### src/rtl/fifo_nibble_uart_tx_if.sv
// FIFO read-side bundle between the synchronous FIFO and its serial consumer.
// master = consumer (issues pops), slave = FIFO (supplies flag and data).
interface fifo_nibble_uart_tx_if #(
   parameter int DATA_W = 4
);
   logic              fifo_empty;
   logic [DATA_W-1:0] fifo_rd_data;
   logic              fifo_rd_en;

   modport master (
      input  fifo_empty,
      input  fifo_rd_data,
      output fifo_rd_en
   );

   modport slave (
      output fifo_empty,
      output fifo_rd_data,
      input  fifo_rd_en
   );
endinterface

### src/rtl/fifo_nibble_uart_tx.sv
// Pops words from a registered-read FIFO and sends them as start/LSB-first/stop frames.
// Define FIFO_UART_PARITY_EN to append an even-parity bit after the data bits.
module fifo_nibble_uart_tx #(
   parameter int DATA_W       = 4,
   parameter int CLKS_PER_BIT = 4
) (
   input  logic                 clk,
   input  logic                 rst,
   fifo_nibble_uart_tx_if.master fifo,
   output logic                 tx_out,
   output logic                 busy,
   output logic                 frame_done
);

   localparam int DIV_W = $clog2(CLKS_PER_BIT + 1);
   localparam int BIT_W = (DATA_W > 1) ? $clog2(DATA_W) : 1;
   localparam logic [DIV_W-1:0] DIV_LAST = DIV_W'(CLKS_PER_BIT - 1);
   localparam logic [BIT_W-1:0] BIT_LAST = BIT_W'(DATA_W - 1);

`ifdef FIFO_UART_PARITY_EN
   typedef enum logic [2:0] {
      IDLE, POP, LOAD, START, DATA, PARITY, STOP
   } state_e;
`else
   typedef enum logic [2:0] {
      IDLE, POP, LOAD, START, DATA, STOP
   } state_e;
`endif

   state_e            state_q, state_d;
   logic [DATA_W-1:0] shift_q, shift_d;
   logic [DIV_W-1:0]  div_q, div_d;
   logic [BIT_W-1:0]  bit_q, bit_d;
   logic              tx_out_q, tx_out_d;
   logic              rd_en_q, rd_en_d;
   logic              busy_q, busy_d;
   logic              done_q, done_d;
   logic              bit_end;
`ifdef FIFO_UART_PARITY_EN
   logic              parity_q, parity_d;
`endif

   assign bit_end = (div_q == DIV_LAST);

   always_comb begin
      state_d = state_q;
      shift_d = shift_q;
      div_d   = div_q;
      bit_d   = bit_q;
`ifdef FIFO_UART_PARITY_EN
      parity_d = parity_q;
`endif
      unique case (state_q)
         IDLE: begin
            if (rd_en_q) state_d = POP;
         end
         POP: state_d = LOAD;
         LOAD: begin
            shift_d = fifo.fifo_rd_data;
            div_d   = '0;
            bit_d   = '0;
`ifdef FIFO_UART_PARITY_EN
            parity_d = ^fifo.fifo_rd_data;
`endif
            state_d = START;
         end
         START: begin
            if (bit_end) begin
               div_d   = '0;
               state_d = DATA;
            end else begin
               div_d = div_q + 1'b1;
            end
         end
         DATA: begin
            if (bit_end) begin
               div_d   = '0;
               shift_d = shift_q >> 1;
               if (bit_q == BIT_LAST) begin
                  bit_d = '0;
`ifdef FIFO_UART_PARITY_EN
                  state_d = PARITY;
`else
                  state_d = STOP;
`endif
               end else begin
                  bit_d = bit_q + 1'b1;
               end
            end else begin
               div_d = div_q + 1'b1;
            end
         end
`ifdef FIFO_UART_PARITY_EN
         PARITY: begin
            if (bit_end) begin
               div_d   = '0;
               state_d = STOP;
            end else begin
               div_d = div_q + 1'b1;
            end
         end
`endif
         STOP: begin
            if (bit_end) begin
               div_d   = '0;
               state_d = IDLE;
            end else begin
               div_d = div_q + 1'b1;
            end
         end
         default: state_d = IDLE;
      endcase

      if (rst) begin
         state_d = IDLE;
         shift_d = '0;
         div_d   = '0;
         bit_d   = '0;
`ifdef FIFO_UART_PARITY_EN
         parity_d = 1'b0;
`endif
      end

      // Outputs are decoded from the next state so they change with it.
      unique case (state_d)
         START:   tx_out_d = 1'b0;
         DATA:    tx_out_d = shift_d[0];
`ifdef FIFO_UART_PARITY_EN
         PARITY:  tx_out_d = parity_d;
`endif
         default: tx_out_d = 1'b1;
      endcase

      busy_d  = (state_d != IDLE);
      done_d  = (state_d == STOP) && (div_d == DIV_LAST);
      rd_en_d = (state_d == IDLE) && !fifo.fifo_empty;

      if (rst) begin
         tx_out_d = 1'b1;
         busy_d   = 1'b0;
         done_d   = 1'b0;
         rd_en_d  = 1'b0;
      end
   end

   always_ff @(posedge clk) begin
      state_q  <= state_d;
      shift_q  <= shift_d;
      div_q    <= div_d;
      bit_q    <= bit_d;
      tx_out_q <= tx_out_d;
      rd_en_q  <= rd_en_d;
      busy_q   <= busy_d;
      done_q   <= done_d;
`ifdef FIFO_UART_PARITY_EN
      parity_q <= parity_d;
`endif
   end

   assign fifo.fifo_rd_en = rd_en_q;
   assign tx_out          = tx_out_q;
   assign busy            = busy_q;
   assign frame_done      = done_q;

endmodule

### src/flat_wrapper.sv
// flat-port wrapper written by rule: the top's interface ports become plain ports
module fifo_nibble_uart_tx_flat 
#(
   parameter int DATA_W       = 4,
   parameter int CLKS_PER_BIT = 4
)
  (clk, rst, tx_out, busy, frame_done, fifo_fifo_empty, fifo_fifo_rd_data, fifo_fifo_rd_en);
  fifo_nibble_uart_tx_if #(.DATA_W(DATA_W)) fifo_i ();
  input  logic clk;
  input  logic rst;
  output logic tx_out;
  output logic busy;
  output logic frame_done;
  input wire logic [$bits(fifo_i.fifo_empty)-1:0] fifo_fifo_empty;
  input wire logic [$bits(fifo_i.fifo_rd_data)-1:0] fifo_fifo_rd_data;
  output wire logic [$bits(fifo_i.fifo_rd_en)-1:0] fifo_fifo_rd_en;
  assign fifo_i.fifo_empty = fifo_fifo_empty;
  assign fifo_i.fifo_rd_data = fifo_fifo_rd_data;
  assign fifo_fifo_rd_en = fifo_i.fifo_rd_en;
  fifo_nibble_uart_tx #(.DATA_W(DATA_W), .CLKS_PER_BIT(CLKS_PER_BIT)) u_core (.clk(clk), .rst(rst), .fifo(fifo_i), .tx_out(tx_out), .busy(busy), .frame_done(frame_done));
endmodule
### config.mk
export PLATFORM = ihp-sg13g2
export DESIGN_NAME = fifo_nibble_uart_tx_flat
export DESIGN_NICKNAME = d
export VERILOG_FILES = /design/src/rtl/fifo_nibble_uart_tx_if.sv /design/src/rtl/fifo_nibble_uart_tx.sv /design/src/flat_wrapper.sv
export SDC_FILE = /design/constraint.sdc
export NUM_CORES = 1
export LEC_CHECK = 0
export ABC_AREA = 1
export CAP_MARGIN = 20
export CORE_AREA = 20 20 83 86
export DETAILED_ROUTE_END_ITERATION = 16
export DIE_AREA = 0 0 103 106
export DONT_BUFFER_PORTS = 1
export GPL_ROUTABILITY_DRIVEN = 0
export PLACE_DENSITY_LB_ADDON = 0.05
export SLEW_MARGIN = 10
export SYNTH_ARGS = -nofsm -noshare
export SYNTH_HDL_FRONTEND = slang
export SYNTH_SLANG_ARGS = --single-unit
### constraint.sdc
create_clock -name clk -period 2.8 [get_ports clk]
set_clock_uncertainty 0.2 [all_clocks]
set_input_delay 0.14 -clock clk [delete_from_list [all_inputs] [get_ports clk]]
set_output_delay 0.14 -clock clk [all_outputs]
set_load 0.005 [all_outputs]
==> results of run 1 <==
-- cell usage after synthesis (all sizes together) --
library cell and count:
dfrbpq 16, o21ai 3, nand3b 1, nor2b 6, tiehi 1, a21oi 7, a22oi 3, nor3 3
inv 17, nand2 20, nand3 6, nor2 18
-- how the worst min path moves through the flow --
| stage | startpoint | end | slack (ps) | cells after the start |
|---|---|---|---|---|
| 2_1_floorplan | rst | u_core.shift_q[1]$_SDFFE_PP0P_ | -7 | 1 |
| 3_3_place_gp | rst | u_core.shift_q[2]$_SDFFE_PP0P_ | 0.7 | 1 |
| 3_5_place_dp | rst | u_core.shift_q[2]$_SDFFE_PP0P_ | 2 | 1 |
| 4_1_cts | fifo_fifo_rd_data[0] | u_core.shift_q[0]$_DFF_P_ | 30 | 5 |
| 5_1_grt | fifo_fifo_rd_data[0] | u_core.shift_q[0]$_DFF_P_ | 90 | 5 |
| 6_report | fifo_fifo_rd_data[0] | u_core.shift_q[0]$_DFF_P_ | 40 | 5 |
-- registers in the layout, indices dropped and copies added (netlist names) --
| register | flops |
|---|---|
| u_core.tx_out | 1 |
| u_core.shift_q | 4 |
| u_core.bit_q | 2 |
| u_core.state_q | 3 |
| u_core.frame_done | 1 |
| u_core.div_q | 3 |
| u_core.fifo.fifo_rd_en | 1 |
| u_core.busy | 1 |
-- per-stage QoR --
stage / power [mW] / cell area (µm²) / utilization (%) / hold slack (ps)
final: 0.445 / 1730 / 45.8 / 44.5
after global routing: 0.467 / 1730 / 45.8 / 92.1
after CTS: 0.451 / 1730 / 45.8 / 26.3
after detailed placement: 0.362 / 1600 / 42.4 / 2.02
after global placement: 0.361 / 1600 / 42.4 / 0.716
after floorplan: 0.355 / 1600 / - / -7.28
-- critical path, cell delays in order (launching register included) --
cell and delay, ps:
dfrbpq_1 270, nor3_2 160, nand2_1 140, inv_2 90, nor2_2 70, nand2_1 50, a21oi_1 60, dlygate4sd3_1 390
-- cell families (layout without fill, tap and decap cells) --
family | count (synthesis) | in the layout | share of synthesized area (%)
AO/OA/AOI/OAI | 13 | 13 | 8.27
buffers and inverters | 17 | 27 | 6.81
flip-flops | 16 | 16 | 52.6
other | 1 | 16 | 0.487
AND/OR/NAND/NOR | 54 | 54 | 31.9
-- where the power goes --
part / switching [mW] / internal (mW)
Combinational: 0.0205 / 0.0143
Sequential: 0.00620 / 0.321
Clock: 0.0471 / 0.0352
-- area by class of cell --
type                       instances  area [µm²]
tie                               16         116
inverter                          17         102
sequential                        16         784
clock buffer                       5        45.4
fill                             238        2050
multi-input combinational         67         599
timing repair buffer               5        81.6
-- routing by layer --
layer	part of all wire, %	global-route usage (%)
Metal2	53	9.10
Metal3	45	5.96
Metal4	2.1	0
Metal5	0	0
==> results.sh, run 1 <==
export IMPL_grt_pass1_vias=685
export IMPL_syn_mean_instance_area_um2=14.8
export IMPL_power_density_over_the_cells_nw_per_um2=257
export IMPL_slew_hr_pct=92.8
export IMPL_start_util_pct=39.5
export IMPL_synthToLayoutAreaGrowth_pct=15.8
export IMPL_synth_seq_area_share_pct=52.6
export IMPL_final_setup_tns_ps=0
export IMPL_globalRoute_totalOverflow=0
export IMPL_detail_route_wl_per_cell_um=18.3
export IMPL_total_leakage_power_nw=134
export IMPL_drt_drc_violations_left=0
export IMPL_ctsHoldBuffers=5
export IMPL_finish_cell_count_without_fillers=126
export IMPL_critical_path_start_type="register"
export IMPL_synth_lib_cells_used_distinct=18
export IMPL_min_delay_path_class="input pin to register"
export IMPL_reg2reg_to="u_core.shift_q[2]$_SDFFE_PP0P_"
export IMPL_clk_root_buffer_cell="buf_2"
export IMPL_antenna_left=0
export IMPL_timing_hold_violations_final=0
export IMPL_timing_max_transition_violations_final=0
export IMPL_drt_pass1_iter_count=4
export IMPL_finalCritPeriodShare_pct=54.7
export IMPL_place_worst_setup_slack_ps=1570
export IMPL_ir_worst_vdd_uv=1800
export IMPL_timing_critical_path_from="u_core.state_q[0]$_DFF_P_"
export IMPL_cp_endpoint="u_core.shift_q[2]$_SDFFE_PP0P_"
export IMPL_crit_path_end_kind="register"
export IMPL_drv_fanout=0
export IMPL_detailroute_wirelength_metal4_um=48
export IMPL_routed_via_count=633
export IMPL_detail_route_wirelength_um=2300
export IMPL_postSynthRegisterBits=16
export IMPL_dieArea_um2=10900
export IMPL_worstSkewPairLatency_ps=180
export IMPL_core_area_um2=3770
export IMPL_grtUsageTotal_pct=3.65
export IMPL_netlist_instances=101
export IMPL_timing_final_ws_setup_ps=1270
export IMPL_post_cts_resized_instances=0
export IMPL_die_height_um=106
export IMPL_grt_antenna_before_repair=0
export IMPL_synth_area_leaders="dfrbpq_1, nor2_1, nand2_1"
export IMPL_dieWidth_um=103
export IMPL_synth_top_area_cell="dfrbpq_1"
export IMPL_critical_path_class="register to register"
export IMPL_drt_metal2_wl_um=1220
export IMPL_drive_above_1_share_pct=15.9
export IMPL_dr_wl_metal3_um=1030
export IMPL_clock_fmax_ghz=0.653
export IMPL_rr_startpoint="u_core.state_q[0]$_DFF_P_"
export IMPL_rsz0062_at_grt="false"
export IMPL_cts_tree="done"
export IMPL_max_capacitance_violation_count=0
export IMPL_grt_max_degree=9
export IMPL_crit_arrival_ps=1400
export IMPL_layout_nets=135
export IMPL_final_setup_viol_count=0
export IMPL_detailedRoute_firstIterationViolations=31
export IMPL_tritoncts_num_buffers=5
export IMPL_worst_r2r_setup_slack_ps=1270
export IMPL_nWellTaps=0
export IMPL_path_max_fanout=8
export IMPL_global_route_wire_length_before_repair_um=4110
export IMPL_worstPathRequired_ps=2670
export IMPL_clkSlewWorstSetupHoldPaths_ps=50
export IMPL_htree_levels=2
export IMPL_cts_setup_buffers=0
export IMPL_min_period_ps=1530
export IMPL_cts_path_max_buffers=2
export IMPL_num_io_pins=11
export IMPL_avgViaCountPerCell=5.02
export IMPL_timing_worst_slew_pin_value_ps=181
export IMPL_status="completed"
export IMPL_dp_cells=116
export IMPL_hpwl_after_dpl_um=1750
export IMPL_number_of_inserted_diodes=0
export IMPL_clock_sinks=16
export IMPL_core_rowCount=16
export IMPL_synthesis_yosys_warnings=1
export IMPL_netlist_area_leader_share_pct=52.6
export IMPL_mappedNetlistArea_um2=1490
export IMPL_port_buffer_count=0
export IMPL_r2r_worst_path_cells=7
export IMPL_mostFrequentLayoutCells="nor2_1, dfrbpq_1, tiehi, inv_1, nand2_1"
Note: power is estimated with default switching activity, not from simulation.
==> run 2: changes to the inputs <==
Clock period 2.8 ns to 1.3 ns, I/O delays scaled along.
==> run 2 against run 1 <==
Against the previous run:
- critical path depth unchanged
- power up 120%
- clock power up 110%
- die area unchanged
==> results.sh, run 2 (synthesis gave the netlist of run 1 again) <==
export IMPL_status="completed"
export IMPL_detailedRoute_firstIterationViolations=39
export IMPL_power_density_over_the_cells_nw_per_um2=542
export IMPL_drv_fanout=0
export IMPL_layout_commonest_cell="tiehi"
export IMPL_layout_nets=140
export IMPL_port_buffer_count=0
export IMPL_grt_pass1_vias=693
export IMPL_detail_route_wl_per_cell_um=18.0
export IMPL_detail_route_wirelength_um=2360
export IMPL_worstPathRequired_ps=1160
export IMPL_share_seq_of_total_power_pct=72.7
export IMPL_nWellTaps=0
export IMPL_biggest_registers_after_layout="u_core.shift_q: 4 flops, u_core.div_q: 3 flops, u_core.state_q: 3 flops"
export IMPL_core_area_um2=3770
export IMPL_drt_drc_violations_left=0
export IMPL_cts_tree="done"
export IMPL_dieWidth_um=103
export IMPL_globalRoute_totalOverflow=0
export IMPL_core_rowCount=16
export IMPL_slew_hr_pct=92.7
export IMPL_clkSlewWorstSetupHoldPaths_ps=50
export IMPL_htree_levels=2
export IMPL_worstSkewPairLatency_ps=180
export IMPL_crit_path_end_kind="register"
export IMPL_drive_above_1_share_pct=19.8
export IMPL_path_max_fanout=8
export IMPL_clk_root_buffer_cell="buf_2"
export IMPL_largest_register_ff_count=4
export IMPL_rsz0062_at_grt="false"
export IMPL_min_period_ps=1180
export IMPL_layout_core_utilization_pct=47.5
export IMPL_grt_antenna_before_repair=0
export IMPL_clock_fmax_ghz=0.846
export IMPL_avgViaCountPerCell=4.92
export IMPL_grtUsageTotal_pct=3.69
export IMPL_critical_path_start_type="register"
export IMPL_crit_arrival_ps=1040
export IMPL_critical_path_class="register to register"
export IMPL_total_leakage_power_nw=129
export IMPL_dieArea_um2=10900
export IMPL_global_route_wire_length_before_repair_um=4160
export IMPL_max_capacitance_violation_count=0
export IMPL_final_setup_tns_ps=0
export IMPL_timing_hold_violations_final=0
export IMPL_drt_pass1_iter_count=4
export IMPL_antenna_left=0
export IMPL_die_height_um=106
export IMPL_finalCritPeriodShare_pct=90.9
export IMPL_grt_max_degree=9
export IMPL_tritoncts_num_buffers=5
export IMPL_pwr_share_clk_pct=18.2
export IMPL_multiInputGateArea_um2=606
export IMPL_p_sw_share_pct=16.7
export IMPL_combinationalPowerShare_pct=9.1
export IMPL_design_power_total_mw=0.972
export IMPL_ir_worst_vdd_uv=3800
export IMPL_timing_max_transition_violations_final=0
export IMPL_fillers=239
export IMPL_hpwl_after_dpl_um=1750
export IMPL_timing_worst_slew_pin_value_ps=184
export IMPL_min_delay_path_class="register to register"
export IMPL_intPower_mw=0.809
export IMPL_number_of_inserted_diodes=0
export IMPL_cts_path_max_buffers=2
export IMPL_switchingPower_mw=0.162
export IMPL_mostFrequentLayoutCells="tiehi, nor2_1, dfrbpq_1, inv_1, nand2_1"
export IMPL_routed_via_count=644
export IMPL_clock_sinks=16
export IMPL_start_util_pct=39.5
export IMPL_largest_register="u_core.shift_q"
export IMPL_final_setup_viol_count=0
export IMPL_synthToLayoutAreaGrowth_pct=20.2
export IMPL_seq_area_um2=786
export IMPL_num_io_pins=11
[run 2: what timing repair did]
| action | 4_1_cts | 5_1_grt |
|---|---|---|
| setup buffers | 0 | 4 |
| hold endpoints to repair | 16 | 0 |
| resized for setup | 0 | 4 |
| hold buffers | 6 | 0 |
| endpoints found under the setup margin | 0 | 4 |
[run 2: worst paths after layout]
kind | depth (start not counted) | end | slack, ps | start
max reg2reg | 7 | u_core.frame_done$_SDFF_PP0_ | 120 | u_core.state_q[0]$_DFF_P_
min reg2reg | 2 | u_core.div_q[2]$_DFF_P_ | 90 | u_core.div_q[2]$_DFF_P_
max | 7 | u_core.frame_done$_SDFF_PP0_ | 120 | u_core.state_q[0]$_DFF_P_
min | 2 | u_core.div_q[2]$_DFF_P_ | 90 | u_core.div_q[2]$_DFF_P_
[run 2: final cells by class]
type | count | share of cell area [%]
Timing Repair Buffer | 10 | 7.59
Tie cell | 16 | 6.48
Multi-Input combinational cell | 67 | 33.8
Sequential cell | 16 | 43.8
Clock buffer | 5 | 2.53
Inverter | 17 | 5.77
[run 2: through the flow]
| stage | instance area (µm²) | hold WS [ps] | std cells | worst slack [ps] |
|---|---|---|---|---|
| floorplan | 1600 | -82.3 | 116 | 243 |
| global route | 1790 | 98.2 | 131 | 11.2 |
| finish | 1790 | 85.2 | 131 | 118 |
| CTS | 1740 | 91.8 | 127 | 39.5 |
| global placement | 1600 | -74.3 | 116 | 65.4 |
| detailed placement | 1600 | -73.0 | 116 | 65.5 |
[run 2: per-layer routing]
metal | vias up | GRT usage (%) | wire, µm
Metal1 | 374 | - | -
Metal5 | - | 0 | 0
Metal4 | 0 | 0 | 60
Metal2 | 255 | 9.33 | 1290
Metal3 | 15 | 5.92 | 1010
[run 2: power groups by stage]
stage	registers (mW)	clock network, mW	logic, mW
after detailed placement	0.715	0	0.0643
final	0.706	0.177	0.0885
after floorplan	0.711	0	0.0543
after global routing	0.707	0.211	0.103
after global placement	0.715	0	0.0633
after CTS	0.705	0.191	0.0780
[run 2: critical path, cell delays in order, from the launching register on]
cell and delay (ps):
dfrbpq_2 240, nor3_2 160, nand3_1 110, nand3_1 70, buf_4 100, buf_1 70
nand2_1 50, nor2_1 60
==> run 3: changes to the inputs <==
Settings changed: SETUP_SLACK_MARGIN set to 0.15.
==> run 3 against run 2 <==
Against the previous run:
- power rose by 2.5%
- sequential power hardly changed
- worst setup slack worse by 23 ps
- hold slack gained 8.3 ps
- sequential cell count did not move
- via count up 12%
- global-route usage grew 0.21 points
- largest power group unchanged
- design area rose by 12%
==> results.sh, run 3 (synthesis gave the netlist of run 1 again) <==
export IMPL_crit_path_end_kind="register"
export IMPL_cts_path_max_buffers=2
export IMPL_mostFrequentLayoutCells="tiehi, buf_1, nor2_1, inv_1"
export IMPL_path_buf_inv=2
export IMPL_nWellTaps=0
export IMPL_max_stage_delay_ps=200
export IMPL_clkSlewWorstSetupHoldPaths_ps=50
export IMPL_power_density_over_the_cells_nw_per_um2=496
export IMPL_p_sw_share_pct=17.6
export IMPL_core_rowCount=16
export IMPL_worstSkewPairLatency_ps=190
export IMPL_clock_fmax_ghz=0.830
export IMPL_clock_sinks=16
export IMPL_fillers=228
export IMPL_status="completed"
export IMPL_routed_via_count=720
export IMPL_clk_root_buffer_cell="buf_2"
export IMPL_r2r_worst_path_cells=8
export IMPL_dieArea_um2=10900
export IMPL_finalCritPeriodShare_pct=92.7
export IMPL_critical_path_class="register to register"
export IMPL_port_buffer_count=0
export IMPL_grtUsageTotal_pct=3.90
export IMPL_global_route_wire_length_before_repair_um=4420
export IMPL_share_seq_of_total_power_pct=71.0
export IMPL_detail_route_wirelength_um=2650
export IMPL_timing_max_transition_violations_final=0
export IMPL_grt_max_degree=9
export IMPL_biggest_registers_after_layout="u_core.shift_q: 4 flops, u_core.div_q: 3 flops, u_core.state_q: 3 flops"
export IMPL_min_period_ps=1200
export IMPL_hpwl_after_dpl_um=1750
export IMPL_grt_antenna_before_repair=0
export IMPL_final_setup_tns_ps=0
export IMPL_final_setup_viol_count=0
export IMPL_layout_nets=157
export IMPL_routed_top_layer="Metal4"
export IMPL_tritoncts_num_buffers=5
export IMPL_detail_route_wl_per_cell_um=17.9
export IMPL_worstPathRequired_ps=1170
export IMPL_avgViaCountPerCell=4.86
export IMPL_switchingPower_mw=0.175
export IMPL_htree_levels=2
export IMPL_max_capacitance_violation_count=0
export IMPL_ir_worst_vdd_uv=4830
export IMPL_largest_register_ff_count=4
export IMPL_dieWidth_um=103
export IMPL_combinationalPowerShare_pct=10.6
export IMPL_slew_hr_pct=92.6
export IMPL_antenna_left=0
export IMPL_die_height_um=106
export IMPL_cp_num_cells=8
export IMPL_grt_pass1_vias=737
export IMPL_largest_register="u_core.shift_q"
export IMPL_holdPathStages=2
export IMPL_crit_slowest_cell="dfrbpq_2"
export IMPL_path_max_fanout=5
export IMPL_design_power_total_mw=0.996
export IMPL_drt_metal2_wl_um=1520
export IMPL_start_util_pct=39.5
export IMPL_timing_hold_violations_final=0
export IMPL_min_delay_path_class="register to register"
export IMPL_cts_tree="done"
export IMPL_timing_worst_slew_pin_value_ps=185
export IMPL_drv_fanout=0
export IMPL_pwr_share_clk_pct=18.4
export IMPL_critical_path_top_delay_family="simple AND/OR/NAND/NOR gates"
export IMPL_core_area_um2=3770
export IMPL_rsz0062_at_grt="true"
export IMPL_worstPathCellList="nand2_2 -> nor2b_2 -> buf_1 -> nand3_1 -> nand3_1 -> buf_1 -> nand2_2 -> nor2_2"
export IMPL_synthToLayoutAreaGrowth_pct=34.6
export IMPL_detailedRoute_firstIterationViolations=47
export IMPL_number_of_inserted_diodes=0
export IMPL_critical_path_start_type="register"
export IMPL_intPower_mw=0.821
export IMPL_total_leakage_power_nw=119
export IMPL_drive_above_1_share_pct=28.4
export IMPL_layout_core_utilization_pct=53.2
export IMPL_drt_drc_violations_left=0
export IMPL_globalRoute_totalOverflow=0
export IMPL_drt_pass1_iter_count=4
export IMPL_num_io_pins=11
export IMPL_layout_commonest_cell="tiehi"
export IMPL_crit_arrival_ps=1070
export IMPL_detailroute_wirelength_metal4_um=8
export IMPL_dr_wl_metal3_um=1130
==> run 3: path summary, 6_finish.rpt <==
kind	start	end	slack (ps)
setup / recovery	u_core.div_q[0]$_DFF_P_	u_core.frame_done$_SDFF_PP0_	100
hold / removal	u_core.bit_q[1]$_SDFFE_PP0P_	u_core.bit_q[1]$_SDFFE_PP0P_	90
setup reg to reg	u_core.div_q[0]$_DFF_P_	u_core.frame_done$_SDFF_PP0_	100
hold reg to reg	u_core.bit_q[1]$_SDFFE_PP0P_	u_core.bit_q[1]$_SDFFE_PP0P_	90
==> run 3: worst reg2reg max path, stage by stage (launching register included) <==
cell and delay (ps):
dfrbpq_2 200, nand2_2 60, nor2b_2 100, buf_1 100
nand3_1 90, nand3_1 120, buf_1 110, nand2_2 60
nor2_2 50
==> run 3: power by group through the flow <==
stage                     sequential (mW)  combinational, mW  clock, mW
final                               0.707              0.105      0.183
after global placement              0.715             0.0633          0
after CTS                           0.708             0.0893      0.191
after detailed placement            0.715             0.0643          0
after floorplan                     0.711             0.0543          0
after global routing                0.708              0.119      0.214
==> run 3: per-layer routing <==
| layer | up-vias | global-route usage [%] |
|---|---|---|
| Metal1 | 406 | - |
| Metal2 | 310 | 9.89 |
| Metal3 | 4 | 6.25 |
| Metal4 | 0 | 0 |
| Metal5 | - | 0 |
==> run 3: area by class of cell <==
type	count	area (µm²)	share of cell area, %
clock buffer	5	45.4	2.26
inverter	17	112	5.61
multi-input combinational	67	639	31.8
sequential	16	795	39.6
tie	16	116	5.79
timing repair buffer	27	299	14.9
==> run 3: repair_timing <==
item,4_1_cts,5_1_grt
endpoints found under the hold margin,16,0
pin swaps,4,12
endpoints found under the setup margin,9,11
setup buffers,6,12
gates resized for setup,8,15
hold buffers,9,0
==> run 3: through the flow <==
step                hold WS, ps  setup slack, ps  instances  cell area (µm²)
floorplan                 -82.3              243        116             1600
global placement          -74.3             65.4        116             1600
detailed placement        -73.0             65.5        116             1600
CTS                        93.8              146        136             1860
global route                117             27.9        148             2010
finish                     93.5             95.0        148             2010
